File: config.mk
export PLATFORM = asap7
export DESIGN_NAME = dehaze_frame_writer
export DESIGN_NICKNAME = d
export VERILOG_FILES = /design/src/rtl/dehaze_pkg.sv /design/src/rtl/dehaze_xy_counter.sv /design/src/rtl/dehaze_frame_writer.sv
export SDC_FILE = /design/constraint.sdc
export NUM_CORES = 1
export LEC_CHECK = 0
export ABC_AREA = 1
export BUFFER_PORTS_ARGS = -buffer_cell BUFx2_ASAP7_75t_R
export CORE_MARGIN = 1
export CORE_UTILIZATION = 54
export CORNER = TC
export CTS_BUF_LIST = BUFx4_ASAP7_75t_R
export DETAILED_ROUTE_END_ITERATION = 12
export GPL_TIMING_DRIVEN = 0
export PLACE_DENSITY = 0.82
export SLEW_MARGIN = 20
export SYNTH_ARGS = -nofsm -noshare
export SYNTH_HDL_FRONTEND = slang
export SYNTH_SLANG_ARGS = --single-unit
File: constraint.sdc
# times in ps, capacitances in fF
create_clock -name clk -period 250 [get_ports clk]
set_clock_uncertainty 10 [all_clocks]
set_input_delay 25 -clock clk [delete_from_list [all_inputs] [get_ports clk]]
set_output_delay 25 -clock clk [all_outputs]
set_load 2 [all_outputs]
File: src/rtl/dehaze_pkg.sv
// dehaze_pkg: shared types and constants for the dehaze output-frame writer.
//   IMG_W_DEF / IMG_H_DEF : default frame geometry (640x480)
//   ADDR_W                : linear BRAM address width
//   rgb_t                 : packed {r,g,b} pixel
//   wr_state_e            : writer FSM states
//   cnt_w()               : counter width for a modulus, minimum 1 bit
package dehaze_pkg;

  localparam int unsigned IMG_W_DEF = 640;
  localparam int unsigned IMG_H_DEF = 480;
  localparam int unsigned ADDR_W    = 19;

  typedef struct packed {
    logic [7:0] r;
    logic [7:0] g;
    logic [7:0] b;
  } rgb_t;

  typedef enum logic [1:0] {
    ST_IDLE  = 2'd0,
    ST_FILL  = 2'd1,
    ST_WRITE = 2'd2,
    ST_DONE  = 2'd3
  } wr_state_e;

  function automatic int unsigned cnt_w(input int unsigned n);
    return (n > 1) ? $clog2(n) : 1;
  endfunction

endpackage

File: src/rtl/dehaze_xy_counter.sv
// dehaze_xy_counter: raster column/row/linear-address tracker.
//   clk, rst_n : clock, async active-low reset
//   clr        : synchronous clear to pixel (0,0), address 0
//   en         : advance one pixel
//   col, row   : current pixel position (registered)
//   addr       : current linear address row*IMG_W+col (registered)
//   last_c     : current pixel is the final pixel of the frame
module dehaze_xy_counter
  import dehaze_pkg::*;
#(
  parameter  int unsigned IMG_W = IMG_W_DEF,
  parameter  int unsigned IMG_H = IMG_H_DEF,
  localparam int unsigned COL_W = cnt_w(IMG_W),
  localparam int unsigned ROW_W = cnt_w(IMG_H)
) (
  input  logic              clk,
  input  logic              rst_n,
  input  logic              clr,
  input  logic              en,
  output logic [COL_W-1:0]  col,
  output logic [ROW_W-1:0]  row,
  output logic [ADDR_W-1:0] addr,
  output logic              last_c
);

  logic [COL_W-1:0]  col_q,  col_d;
  logic [ROW_W-1:0]  row_q,  row_d;
  logic [ADDR_W-1:0] addr_q, addr_d;
  logic              col_end_c;
  logic              row_end_c;

  assign col_end_c = (col_q == COL_W'(IMG_W - 1));
  assign row_end_c = (row_q == ROW_W'(IMG_H - 1));
  assign last_c    = col_end_c && row_end_c;

  // Address is carried incrementally rather than multiplied out.
  always_comb begin
    col_d  = col_q;
    row_d  = row_q;
    addr_d = addr_q;
    if (clr) begin
      col_d  = '0;
      row_d  = '0;
      addr_d = '0;
    end else if (en) begin
      if (col_end_c) begin
        col_d = '0;
        row_d = row_end_c ? '0 : row_q + ROW_W'(1);
      end else begin
        col_d = col_q + COL_W'(1);
      end
      addr_d = last_c ? '0 : addr_q + ADDR_W'(1);
    end
  end

  always_ff @(posedge clk or negedge rst_n) begin
    if (!rst_n) begin
      col_q  <= '0;
      row_q  <= '0;
      addr_q <= '0;
    end else begin
      col_q  <= col_d;
      row_q  <= row_d;
      addr_q <= addr_d;
    end
  end

  assign col  = col_q;
  assign row  = row_q;
  assign addr = addr_q;

endmodule

File: src/rtl/dehaze_frame_writer.sv
// dehaze_frame_writer: captures one restored frame into the output BRAM.
//   Drops the first PIPE_LAT valid beats (pipeline fill), then writes IMG_W*IMG_H
//   pixels in raster order with one cycle of latency.
//   Inputs : clk, rst_n (async active-low), start, pix_valid, pix_r/g/b
//   Outputs: wr_en, wr_addr[18:0], wr_data[23:0] {R,G,B}, busy, frame_done
//   Build option: DEHAZE_BORDER_ZERO_EN writes frame-border pixels as zero.
module dehaze_frame_writer
  import dehaze_pkg::*;
#(
  parameter int unsigned IMG_W    = IMG_W_DEF,
  parameter int unsigned IMG_H    = IMG_H_DEF,
  parameter int unsigned PIPE_LAT = 8
) (
  input  logic        clk,
  input  logic        rst_n,
  input  logic        start,
  input  logic        pix_valid,
  input  logic [7:0]  pix_r,
  input  logic [7:0]  pix_g,
  input  logic [7:0]  pix_b,
  output logic        wr_en,
  output logic [18:0] wr_addr,
  output logic [23:0] wr_data,
  output logic        busy,
  output logic        frame_done
);

  localparam int unsigned COL_W  = cnt_w(IMG_W);
  localparam int unsigned ROW_W  = cnt_w(IMG_H);
  localparam int unsigned FILL_W = cnt_w(PIPE_LAT);
`ifdef DEHAZE_BORDER_ZERO_EN
  localparam bit BORDER_EN = 1'b1;
`else
  localparam bit BORDER_EN = 1'b0;
`endif

  wr_state_e         state_q, state_d;
  logic [FILL_W-1:0] fill_q, fill_d;
  logic              busy_q, busy_d;
  logic              wr_en_q, wr_en_d;
  logic              frame_done_q, frame_done_d;
  logic [ADDR_W-1:0] wr_addr_q, wr_addr_d;
  rgb_t              wr_data_q, wr_data_d;

  logic              cnt_clr_c;
  logic              cnt_en_c;
  logic [COL_W-1:0]  col;
  logic [ROW_W-1:0]  row;
  logic [ADDR_W-1:0] addr;
  logic              last_c;
  logic              border_c;
  rgb_t              pix_c;

  dehaze_xy_counter #(
    .IMG_W (IMG_W),
    .IMG_H (IMG_H)
  ) u_xy (
    .clk    (clk),
    .rst_n  (rst_n),
    .clr    (cnt_clr_c),
    .en     (cnt_en_c),
    .col    (col),
    .row    (row),
    .addr   (addr),
    .last_c (last_c)
  );

  // 3x3 neighbourhood is incomplete on the frame border; blank it when enabled.
  assign border_c = BORDER_EN &&
                    ((row == '0) || (row == ROW_W'(IMG_H - 1)) ||
                     (col == '0) || (col == COL_W'(IMG_W - 1)));

  always_comb begin
    pix_c = '{r: pix_r, g: pix_g, b: pix_b};
    if (border_c) pix_c = '0;
  end

  // Next-state and registered-output logic.
  always_comb begin
    state_d      = state_q;
    fill_d       = fill_q;
    busy_d       = busy_q;
    wr_en_d      = 1'b0;
    frame_done_d = 1'b0;
    wr_addr_d    = wr_addr_q;
    wr_data_d    = wr_data_q;
    cnt_clr_c    = 1'b0;
    cnt_en_c     = 1'b0;
    case (state_q)
      // pix_valid coincident with start is not counted.
      ST_IDLE: begin
        if (start) begin
          busy_d    = 1'b1;
          fill_d    = '0;
          cnt_clr_c = 1'b1;
          state_d   = (PIPE_LAT == 0) ? ST_WRITE : ST_FILL;
        end
      end
      ST_FILL: begin
        if (pix_valid) begin
          if (fill_q == FILL_W'(PIPE_LAT - 1)) begin
            fill_d  = '0;
            state_d = ST_WRITE;
          end else begin
            fill_d = fill_q + FILL_W'(1);
          end
        end
      end
      ST_WRITE: begin
        if (pix_valid) begin
          wr_en_d   = 1'b1;
          wr_addr_d = addr;
          wr_data_d = pix_c;
          cnt_en_c  = 1'b1;
          if (last_c) begin
            frame_done_d = 1'b1;
            state_d      = ST_DONE;
          end
        end
      end
      ST_DONE: begin
        busy_d  = 1'b0;
        state_d = ST_IDLE;
      end
      default: state_d = ST_IDLE;
    endcase
  end

  always_ff @(posedge clk or negedge rst_n) begin
    if (!rst_n) begin
      state_q      <= ST_IDLE;
      fill_q       <= '0;
      busy_q       <= 1'b0;
      wr_en_q      <= 1'b0;
      frame_done_q <= 1'b0;
      wr_addr_q    <= '0;
      wr_data_q    <= '0;
    end else begin
      state_q      <= state_d;
      fill_q       <= fill_d;
      busy_q       <= busy_d;
      wr_en_q      <= wr_en_d;
      frame_done_q <= frame_done_d;
      wr_addr_q    <= wr_addr_d;
      wr_data_q    <= wr_data_d;
    end
  end

  assign wr_en      = wr_en_q;
  assign wr_addr    = wr_addr_q;
  assign wr_data    = wr_data_q;
  assign busy       = busy_q;
  assign frame_done = frame_done_q;

endmodule

File: asap7_excerpts/config.mk
# Excerpt of asap7/config.mk
# A value set with ?= is a default, which the design's own settings replace.
export DONT_USE_CELLS          = *x1p*_ASAP7* *xp*_ASAP7*
export DONT_USE_CELLS          += SDF* ICG*
export MIN_ROUTING_LAYER       ?= M2
export MIN_CLK_ROUTING_LAYER   ?= M4
export MAX_ROUTING_LAYER       ?= M7
File: asap7_excerpts/tech.lef
# Excerpt of asap7/lef/asap7_tech_1x_201209.lef
LAYER M1
  TYPE ROUTING ;
  DIRECTION VERTICAL ;
  PITCH 0.036 ;
  WIDTH 0.018 ;
END M1
LAYER M2
  TYPE ROUTING ;
  DIRECTION HORIZONTAL ;
  WIDTH 0.018 ;
  PITCH 0.045 0.036 ;
END M2
LAYER M3
  TYPE ROUTING ;
  DIRECTION VERTICAL ;
  PITCH 0.036 ;
  WIDTH 0.018 ;
END M3
LAYER M4
  TYPE ROUTING ;
  DIRECTION HORIZONTAL ;
  PITCH 0.048 ;
  WIDTH 0.024 ;
END M4
LAYER M5
  TYPE ROUTING ;
  DIRECTION VERTICAL ;
  PITCH 0.048 ;
  WIDTH 0.024 ;
END M5
LAYER M6
  TYPE ROUTING ;
  DIRECTION HORIZONTAL ;
  PITCH 0.064 ;
  WIDTH 0.032 ;
END M6
LAYER M7
  TYPE ROUTING ;
  DIRECTION VERTICAL ;
  PITCH 0.064 ;
  WIDTH 0.032 ;
  TYPE ROUTING ;
  DIRECTION VERTICAL ;
END M7
# Excerpt of asap7/lef/asap7sc7p5t_28_R_1x_220121a.lef
SITE asap7sc7p5t
  CLASS CORE ;
  SIZE 0.054 BY 0.270 ;
END asap7sc7p5t
File: asap7_excerpts/setRC.tcl
# Excerpt of asap7/setRC.tcl
# kohm/um and fF/um, for estimates until the routed wires are extracted.
set_layer_rc -layer M2 -resistance 4.62311E-02 -capacitance 1.84542E-01
set_layer_rc -layer M3 -resistance 3.63251E-02 -capacitance 1.53955E-01
set_layer_rc -layer M4 -resistance 2.03083E-02 -capacitance 1.89434E-01
set_layer_rc -layer M5 -resistance 1.93005E-02 -capacitance 1.71593E-01
set_layer_rc -layer M6 -resistance 1.18619E-02 -capacitance 1.76146E-01
set_layer_rc -layer M7 -resistance 1.25311E-02 -capacitance 1.47030E-01
set_wire_rc -signal -resistance 3.23151E-02 -capacitance 1.73323E-01
set_wire_rc -clock -resistance 5.13971E-02 -capacitance 1.44549E-01
File: asap7_excerpts/cells.lib
/* Excerpt of the cell library that the flow read, with its values unchanged. It holds, for a
   selection of cell families, the type with the most instances after synthesis of run 1. Some cells
   of the worst setup path after layout of run 1 are included. Delay tables are given for some arcs
   of that path. Where several tables fit an arc's edges, the slowest sets its delay; tables that
   set no delay on this path are left out. Further tables are examples, with their first few index
   points only. All files have the units and conditions of the first. Everything else is left out.
   */
/* asap7/lib/NLDM/asap7sc7p5t_AO_RVT_TT_nldm_211120.lib.gz */
library (asap7sc7p5t_AO_RVT_TT_nldm_211120) {
  delay_model : table_lookup;
  capacitive_load_unit (1,ff);
  leakage_power_unit : "1pW";
  time_unit : "1ps";
  voltage_unit : "1V";
  nom_temperature : 25;
  nom_voltage : 0.7;
  operating_conditions (PVT_0P7V_25C) {
    process : 1;
    temperature : 25;
    voltage : 0.7;
  }
  cell (AO21x1_ASAP7_75t_R) {
    area : 0.08748;
    leakage_power () {
      value : 121.333;
    }
    pin (Y) {
      direction : output;
      function : "(A1 * A2) + (B)";
      max_capacitance : 46.08;
    }
    pin (A1) {
      direction : input;
      capacitance : 0.556025;
      rise_capacitance : 0.556025;
      fall_capacitance : 0.547479;
    }
    pin (A2) {
      direction : input;
      capacitance : 0.57002;
      rise_capacitance : 0.57002;
      fall_capacitance : 0.56961;
    }
    pin (B) {
      direction : input;
      capacitance : 0.570737;
      rise_capacitance : 0.56451;
      fall_capacitance : 0.570737;
    }
  }
}
/* asap7/lib/NLDM/asap7sc7p5t_INVBUF_RVT_TT_nldm_220122.lib.gz */
library (asap7sc7p5t_INVBUF_RVT_TT_nldm_211120) {
  lu_table_template (delay_template_7x7_x1) {
    variable_1 : input_net_transition;
    variable_2 : total_output_net_capacitance;
  }
  cell (BUFx6f_ASAP7_75t_R) {
    area : 0.1458;
    pin (Y) {
      direction : output;
      function : "A";
      max_capacitance : 184.32;
      timing () {
        related_pin : "A";
        timing_sense : positive_unate;
        timing_type : combinational;
        cell_rise (delay_template_7x7_x1) {
          index_1 ("5, 10, 20, 40, 80, 160, 320");
          index_2 ("2.88, 5.76, 11.52, 23.04, 46.08, 92.16, 184.32");
          values ( \
            "14.6889, 17.1104, 21.3629, 29.3102, 44.8283, 75.684, 137.297", \
            "16.4199, 18.8364, 23.095, 31.0416, 46.5694, 77.4367, 139.047", \
            "19.7255, 22.1322, 26.3731, 34.3126, 49.7557, 80.5637, 142.182", \
            "24.7103, 27.1907, 31.4782, 39.4574, 54.9336, 85.8037, 147.427", \
            "31.5073, 34.1041, 38.4662, 46.4557, 61.9693, 92.7839, 154.335", \
            "40.4254, 43.3018, 47.886, 55.9021, 71.342, 102.21, 164.215", \
            "51.7087, 55.0676, 60.1395, 68.4044, 83.7605, 114.497, 176.085" \
          );
        }
      }
    }
    pin (A) {
      direction : input;
      capacitance : 1.20287;
      rise_capacitance : 1.20169;
      fall_capacitance : 1.20287;
    }
  }
  cell (INVx1_ASAP7_75t_R) {
    area : 0.04374;
    leakage_power () {
      value : 51.1588;
    }
    pin (Y) {
      direction : output;
      function : "!A";
      max_capacitance : 46.08;
    }
    pin (A) {
      direction : input;
      capacitance : 0.619928;
      rise_capacitance : 0.619928;
      fall_capacitance : 0.619647;
    }
  }
}
/* asap7/lib/NLDM/asap7sc7p5t_OA_RVT_TT_nldm_211120.lib.gz */
library (asap7sc7p5t_OA_RVT_TT_nldm_211120) {
  lu_table_template (delay_template_7x7_x1) {
    variable_1 : input_net_transition;
    variable_2 : total_output_net_capacitance;
  }
  cell (OAI21x1_ASAP7_75t_R) {
    area : 0.11664;
    pin (Y) {
      direction : output;
      function : "(!A1 * !A2) + (!B)";
      max_capacitance : 46.08;
      timing () {
        related_pin : "B";
        timing_sense : negative_unate;
        timing_type : combinational;
        when : "(!A1 * A2)";
        cell_rise (delay_template_7x7_x1) {
          index_1 ("5, 10, 20, 40, 80, 160, 320");
          index_2 ("0.72, 1.44, 2.88, 5.76, 11.52, 23.04, 46.08");
          values ( \
            "5.88369, 7.38164, 10.3578, 16.1743, 27.6714, 50.6539, 96.2304", \
            "7.60253, 9.22537, 12.1412, 17.976, 29.5605, 52.441, 97.9558", \
            "10.0604, 12.2765, 15.8883, 21.7398, 33.3176, 56.1454, 101.611", \
            "13.3827, 16.5399, 21.5145, 29.0774, 40.9278, 63.4128, 109.339", \
            "17.9001, 22.2885, 29.1687, 39.7426, 55.1024, 79.0053, 123.973", \
            "23.9921, 30.0369, 39.4875, 54.3169, 75.889, 107.361, 154.853", \
            "32.6278, 40.5544, 53.4187, 73.6242, 103.975, 147.918, 211.22" \
          );
        }
      }
    }
    pin (A1) {
      direction : input;
      capacitance : 1.1124;
      rise_capacitance : 1.1124;
      fall_capacitance : 1.09705;
    }
    pin (A2) {
      direction : input;
      capacitance : 0.952497;
      rise_capacitance : 0.952497;
      fall_capacitance : 0.952422;
    }
    pin (B) {
      direction : input;
      capacitance : 1.25069;
      rise_capacitance : 1.24855;
      fall_capacitance : 1.25069;
    }
  }
}
/* asap7/lib/NLDM/asap7sc7p5t_SEQ_RVT_TT_nldm_220123.lib */
library (asap7sc7p5t_SEQ_RVT_TT_nldm_220123) {
  power_lut_template (passive_power_template_7x1) {
    variable_1 : input_transition_time;
  }
  cell (DFFASRHQNx1_ASAP7_75t_R) {
    area : 0.37908;
    leakage_power () {
      value : 288.555;
    }
    pin (QN) {
      direction : output;
      function : "IQN";
      max_capacitance : 46.08;
    }
    pin (CLK) {
      direction : input;
      capacitance : 0.462899;
      rise_capacitance : 0.462899;
      fall_capacitance : 0.461096;
      internal_power () {
        when : "(!D * !RESETN * !SETN * !QN)";
        rise_power (passive_power_template_7x1) {
          index_1 ("5, 10, 20");
          values ( \
            "0.267014, 0.264108, 0.259228" \
          );
        }
      }
    }
    pin (D) {
      direction : input;
      capacitance : 0.561679;
      rise_capacitance : 0.561679;
      fall_capacitance : 0.558755;
    }
    pin (RESETN) {
      direction : input;
      capacitance : 0.73979;
      rise_capacitance : 0.73979;
      fall_capacitance : 0.737324;
    }
    pin (SETN) {
      direction : input;
      capacitance : 1.07945;
      rise_capacitance : 1.07724;
      fall_capacitance : 1.07945;
    }
    ff (IQN,IQNN) {
      clear : "!SETN";
      clocked_on : "CLK";
      next_state : "!D";
      preset : "!RESETN";
    }
  }
}
/* asap7/lib/NLDM/asap7sc7p5t_SIMPLE_RVT_TT_nldm_211120.lib.gz */
library (asap7sc7p5t_SIMPLE_RVT_TT_nldm_211120) {
  lu_table_template (delay_template_7x7_x1) {
    variable_1 : input_net_transition;
    variable_2 : total_output_net_capacitance;
  }
  power_lut_template (power_template_7x7_x1) {
    variable_1 : input_transition_time;
    variable_2 : total_output_net_capacitance;
  }
  cell (NAND2x2_ASAP7_75t_R) {
    area : 0.1458;
    pin (Y) {
      direction : output;
      function : "(!A) + (!B)";
      max_capacitance : 92.16;
      timing () {
        related_pin : "A";
        timing_sense : negative_unate;
        timing_type : combinational;
        cell_fall (delay_template_7x7_x1) {
          index_1 ("5, 10, 20, 40, 80, 160, 320");
          index_2 ("1.44, 2.88, 5.76, 11.52, 23.04, 46.08, 92.16");
          values ( \
            "7.44226, 9.55739, 13.724, 22.0059, 38.5354, 71.5759, 137.668", \
            "8.75903, 10.8969, 15.0795, 23.3684, 39.9211, 72.9752, 139.046", \
            "10.524, 13.0343, 17.5274, 25.8367, 42.3793, 75.4706, 141.546", \
            "13.0704, 16.1821, 21.4643, 30.6183, 47.2899, 80.4041, 146.417", \
            "16.0607, 20.2998, 27.0578, 38.0637, 56.6664, 90.0525, 155.718", \
            "18.7953, 24.8894, 34.2498, 48.8534, 71.4222, 108.513, 175.372", \
            "19.6311, 28.3298, 41.7867, 62.012, 92.0841, 137.895, 212.646" \
          );
        }
      }
    }
    pin (A) {
      direction : input;
      capacitance : 1.92205;
      rise_capacitance : 1.92205;
      fall_capacitance : 1.84754;
    }
    pin (B) {
      direction : input;
      capacitance : 2.03952;
      rise_capacitance : 2.03814;
      fall_capacitance : 2.03952;
    }
  }
  cell (NOR2x1_ASAP7_75t_R) {
    area : 0.08748;
    leakage_power () {
      value : 82.0628;
    }
    pin (Y) {
      direction : output;
      function : "(!A * !B)";
      max_capacitance : 46.08;
      internal_power () {
        related_pin : "B";
        rise_power (power_template_7x7_x1) {
          index_1 ("5, 10, 20");
          index_2 ("0.72, 1.44, 2.88");
          values ( \
            "0.228081, 0.232551, 0.235763", \
            "0.22085, 0.227728, 0.229636", \
            "0.215885, 0.21955, 0.223622" \
          );
        }
      }
    }
    pin (A) {
      direction : input;
      capacitance : 1.00136;
      rise_capacitance : 0.963743;
      fall_capacitance : 1.00136;
    }
    pin (B) {
      direction : input;
      capacitance : 1.01718;
      rise_capacitance : 1.01718;
      fall_capacitance : 1.01471;
    }
  }
}
; Word-level counts from Yosys, hierarchy flattened
; Index checks and enable logic that the tools add are counted.
[word_totals]
elab_cells = 67
out_inout_bits = 46
reg_bits = 89
input_bits = 28
[classes]
n_reduce_logical = 11
eq_ne = 11
n_addsub = 4
mux = 29
[ops]
columns = op, count
row1 = 2-to-1 mux 19 bit, 3
row2 = 2-to-1 mux 9 bit, 4
row3 = 2-to-1 mux 10 bit, 3
row4 = adder 19 x 1 -> 19 bit (second input constant), 1
row5 = adder 10 x 1 -> 10 bit (second input constant), 1
row6 = == test 10 bit (second input constant), 1
row7 = 2-to-1 mux 2 bit, 5
row8 = adder 9 x 1 -> 9 bit (second input constant), 1
row9 = == test 9 bit (second input constant), 1
row10 = 2-to-1 mux 3 bit, 3
row11 = 2-to-1 mux 1 bit, 8
row12 = != test 2 bit (second input constant), 4
row13 = case mux 2 bit (4 select lines), 1
row14 = nonzero test 2 bit, 4
row15 = case mux 3 bit (2 select lines), 1
row16 = AND reduction 2 bit, 3
row17 = AND reduction 5 bit, 1
row18 = == test 2 bit (second input constant), 2
row19 = adder 3 x 1 -> 3 bit (second input constant), 1
row20 = == test 3 bit (second input constant), 1
row21 = AND reduction 3 bit, 1
row22 = == test 2 x 1 -> 1 bit (second input constant), 1
row23 = zero test 2 bit, 1
row24 = != test 2 x 1 -> 1 bit (second input constant), 1
row25 = 2 further kinds, 2

; Depth between registers and ports, before layout
; Gate-level depths: netlist of run 1.
[logic_depth]
depth_word = 5
mapped_depth = 10
mapped_depth_nobuf = 8

; By module
; A second synthesis of run 1 with hierarchy kept.
[hier_totals]
hier_cells = 505
area_unflattened_um2 = 71.952
[modules_own_cells]
columns = module, seq_area_each_um2, area_each_um2, n_inst, cells_each
row1 = dehaze_xy_counter, 14.405, 37.616, 1, 277
row2 = dehaze_frame_writer, 19.333, 34.336, 1, 228

; Worst setup path after synthesis of run 1
; OpenSTA, ideal clock, no wires.
[synth_timing]
path_kind = register to register
startpoint = register u_xy.col_q[2] (netlist: u_xy.col[2])
endpoint = register u_xy.addr_q[15] (netlist: u_xy.addr[15])
t_required_ps = 216.8
path_buffers = 2
setup_ps = 23.2
slack_ps = -33.3
path_stages_with_launch = 11
synth_period_minus_slack_ps = 283.3
arrival_time_ps = 250.0
cell_sequence = DFFASRHQNx1 -> NOR2x1 -> NAND2x2 -> NOR2x2 -> NAND2x2 -> INVx2 -> NAND2x1 -> OAI21x1 -> BUFx6f -> BUFx12f -> AOI21x1
[synth_via]
elab_chain_cells = 5
[synth_lines]
columns = item, line_no
row1 = "start, declared", dehaze_xy_counter.sv:26  ; logic [COL_W-1:0] col_q, col_d;
row2 = "start signal, assigned", dehaze_xy_counter.sv:62  ; col_q <= col_d;
row3 = == test 10 bit, dehaze_xy_counter.sv:32  ; assign col_end_c = (col_q == COL_W'(IMG_W - 1));
row4 = logical AND 1 bit, dehaze_xy_counter.sv:34  ; assign last_c = col_end_c && row_end_c;
row5 = 2-to-1 mux 19 bit, dehaze_xy_counter.sv:52  ; addr_d = last_c ? '0 : addr_q + ADDR_W'(1);
row6 = 2-to-1 mux 19 bit, dehaze_xy_counter.sv:45  ; end else if (en) begin
row7 = 2-to-1 mux 19 bit, dehaze_xy_counter.sv:41  ; if (clr) begin
row8 = "end signal, assigned", dehaze_xy_counter.sv:64  ; addr_q <= addr_d;
row9 = "end, declared", dehaze_xy_counter.sv:28  ; logic [ADDR_W-1:0] addr_q, addr_d;
; No other way between the ends. The select of a mux whose other input is x is not followed.
; A chain may end at the register's enable or synchronous reset.

; Final worst setup path of run 1
[layout_timing]
startpoint = register u_xy.col_q[1] (netlist: u_xy.col[1])
endpoint = register u_xy.row_q[1] (netlist: u_xy.row[1])
[layout_via]
elab_chain_cells = 3
[layout_lines]
columns = item, line_no
row1 = == test 10 bit, dehaze_xy_counter.sv:32
row2 = nonzero test 2 bit (no line), --
row3 = AND reduction 2 bit (no line), --
row4 = "end signal, assigned", dehaze_xy_counter.sv:63  ; row_q <= row_d;
row5 = "end, declared", dehaze_xy_counter.sv:27  ; logic [ROW_W-1:0] row_q, row_d;
; No other way between the ends.

; The excerpt's cells in the synthesized netlist of run 1
[synth_cells_by_type]
columns = cell_type, count, total_area_um2
row1 = DFFASRHQNx1, 89, 33.738
row2 = INVx1, 87, 3.805
row3 = NOR2x1, 85, 7.436
row4 = AO21x1, 51, 4.461
row5 = OAI21x1, 19, 2.216
row6 = NAND2x2, 6, 0.875
row7 = BUFx6f, 4, 0.583
row8 = other types (22), 154, 17.409
row9 = all cells, 495, 70.523

; Worst setup path after layout of run 1, arc by arc
; Extracted parasitics: loads include the wires, and delays are computed at the effective capacitance, not at the whole load.
[layout_launch]
path_kind = register to register
launch_clk_at_ps = 63.9
[layout_arcs]
columns = cell_type, pins, edge_in_out, input_wire_delay_ps, input_transition_ps, load_fF, arc_delay_ps
row1 = DFFASRHQNx1, CLK->QN, rise->rise, 0.0, 25.1, 3.07, 72.2
row2 = NOR2x2, B->Y, rise->fall, 0.5, 41.6, 3.40, 21.0
row3 = NAND2x2, A->Y, fall->rise, 0.4, 23.4, 2.79, 19.5
row4 = NOR2x2, B->Y, rise->fall, 0.2, 21.5, 2.68, 14.8
row5 = NAND2x2, A->Y, fall->rise, 0.2, 17.0, 3.13, 18.0
row6 = BUFx6f, A->Y, rise->rise, 0.3, 21.7, 2.02, 19.4
row7 = AO21x1, A1->Y, rise->rise, 0.1, 7.6, 1.40, 20.4
row8 = BUFx6f, A->Y, rise->rise, 0.1, 16.8, 10.23, 23.2
row9 = BUFx12f, A->Y, rise->rise, 2.6, 22.4, 9.34, 22.0
row10 = NAND2x2, A->Y, rise->fall, 1.4, 13.5, 1.33, 9.2
row11 = OAI21x1, B->Y, fall->rise, 0.1, 11.5, 0.62, 7.7
[layout_path_end]
arrival_time_ps = 317.5
t_required_ps = 287.3
slack_ps = -30.2

==> results of run 1 <==
[repair_timing]
item,4_1_cts,5_1_grt
gates resized for setup,28,11
hold buffers,60,8
gates cloned,2,0
endpoints found under the setup margin,54,58
setup buffers,42,8
endpoints found under the hold margin,114,8
pin swaps,22,9
[worst register-to-register path: cells and delay by family (launching register included)]
kind | cells | stage delay (ps)
compound gates | 2 | 28
buf+inv | 3 | 68
flops | 1 | 72
simple gates | 5 | 85
[sequential cells by signal (all words and copies together), names as in the netlist]
name,flops
busy,1
fill_q,3
frame_done,1
state_q,2
u_xy.addr,19
u_xy.col,10
u_xy.row,9
wr_addr,19
wr_data,24
wr_en,1
[layout by cell type (no fill, tap or decap), drive strengths merged]
master,count
OA21,9
AO21,51
TIEHI,89
NOR2,93
OR2,1
INV,95
XOR2,11
AOI22,1
OA211,1
BUF,222
AND3,20
NAND3,12
DFFASRHQN,89
OR3,7
NAND2,44
XNOR2,1
AND2,7
OAI21,19
OR4,2
AOI21,8
NOR3,10
[worst paths after layout]
kind	to	cells after the start
max	u_xy.row[1]	10
min	wr_data[21]	4
max reg2reg	u_xy.row[1]	10
min reg2reg	fill_q[2]	1
max in group asynchronous	wr_data[3]	5
min in group asynchronous	wr_addr[10]	5
[cells by family (layout without fill, tap and decap cells)]
logic type,Yosys count,after routing
flops,89,89
xor+xnor,12,12
buf+inv,108,317
simple gates,196,196
compound gates,89,89
other cells,1,89
[cells in the mapped netlist]
master,number
NOR3x2,3
BUFx4f,1
NOR3x1,7
INVx2,3
BUFx3,2
AND2x2,7
OA21x2,9
AND3x1,20
OR2x2,1
OR4x1,2
DFFASRHQNx1,89
NAND2x1,38
OR3x1,7
BUFx12f,2
BUFx2,9
XNOR2x2,1
OAI21x1,19
NAND2x2,6
BUFx6f,4
TIEHIx1,1
INVx1,87
AO21x1,51
AOI22x1,1
XOR2x2,11
NOR2x2,8
NAND3x1,12
OA211x2,1
AOI21x1,8
NOR2x1,85
[final cells by class]
class / count / area share [%]
Sequential cell: 89 / 34.98
Tie cell: 89 / 4.036
Clock buffer: 10 / 1.058
Buffer: 18 / 2.388
Clock inverter: 5 / 0.4081
Tap cell: 84 / 2.539
Inverter: 90 / 4.262
Timing Repair Buffer: 194 / 16.90
Multi-Input combinational cell: 297 / 33.43
[where the power goes]
group	switching, W	internal (W)
registers	0.0000705	0.000442
clock network	0.000142	0.0000805
logic	0.000396	0.000360
total	0.000609	0.000883
[metal layers]
metal	vias up	part of all wire, %
M7	-	0
M3	343	52
M1	2011	-
M5	0	2.3
M2	2906	35
M4	41	10
M6	0	0
[per-stage QoR]
stage / TNS (ps) / std cells / worst slack, ps / utilization, % / total power (W)
CTS: -622.1 / 861 / -29.25 / 73.40 / 0.001467
detailed placement: -1186 / 742 / -57.97 / 64.32 / 0.001138
global placement: -977.3 / 740 / -51.24 / 63.81 / 0.001121
finish: -662.5 / 876 / -30.17 / 74.66 / 0.001492
global route: -1018 / 876 / -40.98 / 74.66 / 0.001546
floorplan: -451.8 / 583 / -30.25 / - / 0.0009944
==> reports/metrics.csv, run 1 <==
metric,value,unit
outcome,finished with violations,
violated checks,negative setup slack,
Worst-path clk slew,25,ps
final setup fails,33,
Syn Area/Cell,0.1425,sq um
Buffers on Ports,73,
gr busiest metal,M2,
M4 wire len,150,um
drt first-iter violations,106,
# clock sinks,89,
Fin. Hold Viols,0,
die area,180.3,sq um
arrival time at the worst endpoint,317,ps
fillers,547,
root buffer cell,BUFx4,
Worst-Margin Slew,92.16,ps
Synth Warn #,1,
RePlAce Congestion,0.5341,
CTS Buffer Depth,2,
clock latency on the worst-skew pair,65,ps
final hold slack,3.717,ps
M2 Routed Length,507,um
CP Cell Sequence,NOR2x2 > NAND2x2 > NOR2x2 > NAND2x2 > BUFx6f > AO21x1 > BUFx6f > BUFx12f > NAND2x2 > OAI21x1,
WP buf/inv,3,
remaining global-route overflow,0,
Crit Path Class,flip-flop to flip-flop,
number of diodes,0,
"Seq/Total Area, Yosys",47.84,%
CP Launch Type,flip-flop,
fin worst setup slack,-30.17,ps
"top cells by area, synth","DFFASRHQNx1 48%, NOR2x1 11%, AO21x1 6.3%",
Simple-Gate Fraction of Synth Area,28.34,%
# DRC,0,
Max VDD drop,6.568,mV
share of the synthesized area in the top cell type,47.84,%
M3 Usage GRT,21.46,%
"Min Clock Period, post-route",280.2,ps
cts bufs inserted,9,
area of the multi-input gates,32.25,sq um
core area,129.2,sq um
Rel. slew slack,71.20,%
HP Start,pix_r[5],
adder-cell share of the synthesized area,0,%
global-route wire length before repair,2358,um
Achievable Freq,3569,MHz
P per Cell Area,15470,nW/um^2
Top Ports,74,
vias,5301,
HP Class,input port to flip-flop,
Critical Path RT,287,ps
Syn-to-layout area delta,36.78,%
crit-path max FO,8,
GRT Util Overall,10.13,%
Layout Nets,816,
Initial Utilization,54.58,%
synthesized cell area,70.52,sq um
HPWL after DPL,949.3,um
XOR/XNOR Fraction of Synth Area,2.729,%
routed len/inst,1.658,um
die height,13.43,um
R2R Path Start,u_xy.col[1],
largest family of logic cells by synthesized area,simple AND/OR/NAND/NOR gates,
CP most frequent cell,NAND2x2,
CP top delay family,simple AND/OR/NAND/NOR gates,
"Distinct cells, synth",29,
Final Cell Area,96.46,sq um
WL final,1452,um
FF+latch area,33.74,sq um
period utilization,112.1,%
largest net degree at the start of global routing,35,
CP Launch Point,u_xy.col[1],
vias per cell,6.051,
Syn Inst Count,495,
M2 GRT Util,23.13,%
DRT Pass-1 Iters,3,
Max-Cap Viols,0,
vias in the first global route,4975,
flop2flop setup slack,-30,ps
Final ANT Viol Nets,0,
Placed Area,83.11,sq um
post-synth top area cell,DFFASRHQNx1,
die width,13.43,um
leakage power,75.32,nW
GRT M4 Usage,2.241,%
M3 wire len,760,um
#FFs+latches synth,89,
CP Capture Type,flip-flop,
H-tree Lvls,3,
RSZ-0062 raised after global routing,yes,
Crit-path slowest cell,DFFASRHQNx1,
Compound-Gate Fraction of Synth Area,12.47,%
cell row count,42,
crit-path max cell delay,72,ps
pins over their slew limit,0,
share of cells above drive strength 1,38.13,%
CTS tree,built,
(Power assumes the default switching activity.)
==> inputs of run 2 (changes only) <==
--- a/config.mk
+++ b/config.mk
@@ -11,10 +11,13 @@
 export CORE_UTILIZATION = 54
 export CORNER = TC
 export CTS_BUF_LIST = BUFx4_ASAP7_75t_R
+export CTS_CLUSTER_SIZE = 10
 export DETAILED_ROUTE_END_ITERATION = 12
 export GPL_TIMING_DRIVEN = 0
 export PLACE_DENSITY = 0.82
 export SLEW_MARGIN = 20
 export SYNTH_ARGS = -nofsm -noshare
 export SYNTH_HDL_FRONTEND = slang
+export SYNTH_HIERARCHICAL = 1
+export SYNTH_MINIMUM_KEEP_SIZE = 0
 export SYNTH_SLANG_ARGS = --single-unit
==> reports/metrics.csv, run 2 <==
metric,value,unit
outcome,finished with violations,
violated checks,negative setup slack,
Crit Path Class,flip-flop to flip-flop,
global-route wire length before repair,2329,um
Worst-Margin Slew,121.7,ps
die area,182.9,sq um
Syn Inst Count,500,
synthesized cell area,71.73,sq um
clock latency on the worst-skew pair,66,ps
Final ANT Viol Nets,0,
fillers,514,
final setup fails,85,
gr busiest metal,M3,
CP top delay family,simple AND/OR/NAND/NOR gates,
HP Start,pix_b[3],
die width,13.53,um
CP Launch Type,flip-flop,
Fin. Hold Viols,0,
"worst slack, placed",-146.4,ps
vias in the first global route,4984,
end of the worst register-to-register path,u_xy/addr[11],
Placed Area,84.48,sq um
crit-path max cell delay,64,ps
number of diodes,0,
M3 Usage GRT,22.20,%
leakage power,80.25,nW
RePlAce Congestion,0.5332,
remaining global-route overflow,0,
DRT Pass-1 Iters,3,
Crit. path cell count,12,
pins over their slew limit,0,
core area,129.8,sq um
RSZ-0062 raised after global routing,yes,
Critical Path RT,288,ps
# DRC,0,
flop2flop setup slack,-68,ps
WL final,1467,um
Max VDD drop,5.530,mV
hold depth,4,
Worst-path clk slew,27,ps
root buffer cell,BUFx4,
final non-filler cell total,887,
Initial Utilization,55.26,%
Achievable Freq,3149,MHz
CP Capture Type,flip-flop,
Layout Nets,827,
Syn-to-layout area delta,37.24,%
# clock sinks,89,
HP Class,input port to flip-flop,
share of cells above drive strength 1,42.22,%
R2R Path Start,state_q[1],
Rel. slew slack,61.97,%
Post-Place Cells,746,
P per Cell Area,18700,nW/um^2
most frequent cells in the layout,"138 x BUFx2, 89 x DFFASRHQNx1, 89 x TIEHIx1, 83 x INVx1, 81 x NOR2x1",
vias per cell,5.887,
GRT M4 Usage,2.318,%
Buffers on Ports,73,
drt first-iter violations,86,
largest net degree at the start of global routing,38,
final core occ,75.83,%
H-tree Lvls,3,
"Min Clock Period, post-route",317.5,ps
cts bufs inserted,9,
Synth Warn #,33,
WP buf/inv,5,
Syn Area/Cell,0.1435,sq um
Top Ports,74,
CP Cell Sequence,BUFx6f > INVx4 > AND3x4 > BUFx12f > BUFx12f > NOR2x2 > NOR2x2 > NAND2x2 > BUFx3 > OAI21x1 > OAI21x1 > NOR2x1,
Crit-path slowest cell,DFFASRHQNx1,
M2 GRT Util,20.73,%
die height,13.53,um
CTS tree,built,
max reg flops,24,
cell row count,42,
Hold Path Sink,wr_data[3],
"commonest non-fill, non-tap cell in the layout",BUFx2,
GRT Util Overall,9.969,%
period utilization,127.0,%
Max-Cap Viols,0,
HPWL after DPL,917.3,um
arrival time at the worst endpoint,356,ps
fin worst setup slack,-67.53,ps
CTS Buffer Depth,2,
Reg2Reg Depth,12,
routed len/inst,1.654,um
crit-path max FO,8,
final hold slack,3.845,ps
Final Cell Area,98.44,sq um
vias,5222,
==> run 2: cell count changes in the layout (fill, tap and decap cells not counted), sizes merged, moves of 4 or more <==
cell   delta
AND3      -8
BUF       +8
NOR2      +7
AO21      +5
AOI21     +5
OR3       -5
NAND3     -4
==> run 2: area by class of cell <==
class / instances / area (sq um) / share of cell area (%)
flip-flops and latches: 89 / 33.74 / 34.27
multi-input cells: 298 / 32.57 / 33.09
repair buffers: 204 / 17.19 / 17.46
inverters: 93 / 4.374 / 4.443
tie cells: 89 / 3.893 / 3.954
plain buffers: 15 / 2.829 / 2.873
well taps: 84 / 2.449 / 2.488
clock buffers: 11 / 1.123 / 1.140
clock inverters: 4 / 0.2770 / 0.2814
==> run 2: power breakdown <==
group,switching (W),internal (W)
sequential,0.000110,0.000530
clock,0.000139,0.0000846
combinational,0.000476,0.000501
==> run 2: worst max-delay path by stage <==
stage / slack [ps] / start / to
finish: -68 / state_q[1] / u_xy/addr[11]
floorplan: -116 / state_q[1] / u_xy/addr[10]
detailed placement: -146 / state_q[1] / u_xy/addr[10]
global route: -77 / state_q[1] / u_xy/addr[11]
CTS: -65 / state_q[1] / u_xy/addr[10]
global placement: -141 / state_q[1] / u_xy/addr[10]
==> run 2: worst min-delay path: cells and delay by family <==
family	cells	cell delay [ps]
buffers and inverters	3	50
AOI/OAI and AO/OA	1	23
==> run 2: repair_timing <==
action,in CTS,in global routing
hold endpoints to repair,51,6
gates cloned,3,0
setup buffers,45,15
hold buffers,60,6
resized for setup,37,23
setup endpoints to repair,40,85
pin swaps,34,25
==> run 2: layer usage <==
metal / part of all wire [%] / wire length, um
M7: 0 / 0
M6: 0 / 0
M5: 2.9 / 42
M4: 8.3 / 122
M3: 55 / 811
M2: 33 / 490
==> run 2: metrics by stage <==
stage | TNS, ps | total power (W)
3_3_place_gp | -4192 | 0.001423
4_1_cts | -2278 | 0.001766
5_1_grt | -3194 | 0.001903
2_1_floorplan | -3290 | 0.001265
6_report | -2561 | 0.001841
3_5_place_dp | -4325 | 0.001440
==> inputs of run 3 (changes only) <==
--- a/config.mk
+++ b/config.mk
@@ -5,7 +5,6 @@
 export SDC_FILE = /design/constraint.sdc
 export NUM_CORES = 1
 export LEC_CHECK = 0
-export ABC_AREA = 1
 export BUFFER_PORTS_ARGS = -buffer_cell BUFx2_ASAP7_75t_R
 export CORE_MARGIN = 1
 export CORE_UTILIZATION = 54
==> reports/metrics.csv, run 3 <==
metric,value,unit
vias,5156,
Buffers on Ports,73,
WL final,1415,um
RSZ-0062 raised after global routing,yes,
Comb power frac,36.0,%
Max VDD drop,7.101,mV
Achievable Freq,2846,MHz
max reg flops,24,
HP Class,input port to asynchronous set/reset pin,
P_sw,0.0003930,W
die height,13.12,um
CP Launch Type,flip-flop,
arrival time at the worst endpoint,400,ps
final hold slack,3.424,ps
highest routed layer,M5,
CTS Buffer Depth,2,
# DRC,0,
M2 Routed Length,498,um
CTS tree,built,
cell row count,40,
largest net degree at the start of global routing,34,
M3 wire len,749,um
fin worst setup slack,-101.3,ps
Syn Inst Count,460,
drt first-iter violations,74,
Syn-to-layout area delta,35.68,%
remaining global-route overflow,0,
Rel. slew slack,62.79,%
M4 wire len,122,um
number of diodes,0,
Crit Path Class,flip-flop to flip-flop,
RePlAce Congestion,0.5339,
period utilization,140.5,%
R2R Path Start,state_q[0],
flop2flop setup slack,-101,ps
violated checks,negative setup slack,
Critical Path RT,299,ps
routed len/inst,1.740,um
HPWL after DPL,899,um
Final Cell Area,90.60,sq um
final setup fails,81,
core area,119.6,sq um
# clock sinks,89,
P per Cell Area,12260,nW/um^2
clock latency on the worst-skew pair,65,ps
clock share of power,20.0,%
H-tree Lvls,3,
leakage power,72.95,nW
pins over their slew limit,0,
die area,172.1,sq um
Fin. Hold Viols,0,
Initial Utilization,55.85,%
Reg2Reg Depth,12,
root buffer cell,BUFx4,
Placed Area,79.43,sq um
Worst-Margin Slew,119.1,ps
final core occ,75.78,%
Max-Cap Viols,0,
Final ANT Viol Nets,0,
end of the worst register-to-register path,u_xy/addr[15],
CP Capture Type,flip-flop,
Syn Area/Cell,0.1452,sq um
Internal Power,0.0007175,W
Synth Warn #,33,
DRT Pass-1 Iters,3,
"commonest non-fill, non-tap cell in the layout",BUFx2,
Top Ports,74,
global-route wire length before repair,2194,um
synthesized cell area,66.78,sq um
GRT Util Overall,9.517,%
Seq pwr share,44.0,%
vias per cell,6.342,
outcome,finished with violations,
"Min Clock Period, post-route",351.3,ps
crit-path max FO,6,
cts bufs inserted,9,
share of cells above drive strength 1,46.52,%
die width,13.12,um
Sw Share,35.38,%
most frequent cells in the layout,"135 x BUFx2, 89 x DFFASRHQNx1, 89 x TIEHIx1, 83 x INVx1, 47 x AND2x2",
Worst-path clk slew,25,ps
Layout Nets,756,
fillers,502,
vias in the first global route,4594,
==> run 3: how the worst max path moves through the flow <==
stage	startpoint	endpoint	slack, ps	depth (start not counted)
2_1_floorplan	state_q[0]	u_xy/addr[15]	-106	12
3_3_place_gp	state_q[0]	u_xy/addr[15]	-133	11
3_5_place_dp	state_q[0]	u_xy/addr[15]	-135	11
4_1_cts	state_q[0]	u_xy/addr[7]	-97	12
5_1_grt	state_q[0]	u_xy/addr[15]	-111	12
6_report	state_q[0]	u_xy/addr[15]	-101	12
==> run 3: repair_timing <==
action,CTS,global route
endpoints found under the hold margin,58,19
setup buffers,23,14
resized for setup,16,26
setup endpoints to repair,76,83
cloned,2,2
hold buffers,36,19
pin swaps,15,17
==> run 3: power by group through the flow <==
| stage | registers, W | clock network [W] | logic [W] |
|---|---|---|---|
| after global routing | 0.000494 | 0.000238 | 0.000417 |
| after detailed placement | 0.000500 | 0 | 0.000351 |
| after CTS | 0.000488 | 0.000223 | 0.000378 |
| final | 0.000489 | 0.000222 | 0.000399 |
| after global placement | 0.000499 | 0 | 0.000342 |
| after floorplan | 0.000491 | 0 | 0.000278 |
==> run 3: metrics by stage <==
step | setup WS (ps) | power (W) | instances | TNS (ps)
4_1_cts | -96.59 | 0.001088 | 779 | -3689
3_5_place_dp | -135.1 | 0.0008508 | 702 | -4072
6_report | -101.3 | 0.001111 | 813 | -4092
3_3_place_gp | -132.9 | 0.0008409 | 700 | -3972
2_1_floorplan | -106.0 | 0.0007695 | 547 | -3196
5_1_grt | -111.0 | 0.001149 | 813 | -4819
==> run 3: worst max-delay path: stages (launching register included) <==
cell	delay (ps)
DFFASRHQNx1	61
BUFx6f	21
INVx4	7
OR3x1	29
BUFx6f	21
INVx6	8
BUFx12f	16
NAND2x2	8
OR5x1	51
BUFx6f	23
OA21x2	27
BUFx6f	20
OA211x2	37
==> run 3: per-layer routing <==
metal  track usage, %  up-vias
M3              19.45      328
M1                  -     1951
M6                  0        0
M7                  0        -
M2              21.34     2826
M4              2.847       51
M5              3.052        0
==> run 3: final cells by class <==
class	count	area, sq um	area share, %
sequential	89	33.74	37.24
multi-input combinational	257	26.84	29.63
timing repair buffer	171	14.77	16.30
inverter	86	3.937	4.345
tie	89	3.893	4.297
buffer	25	3.645	4.023
tap	80	2.333	2.575
clock buffer	10	1.021	1.126
clock inverter	6	0.4228	0.4667
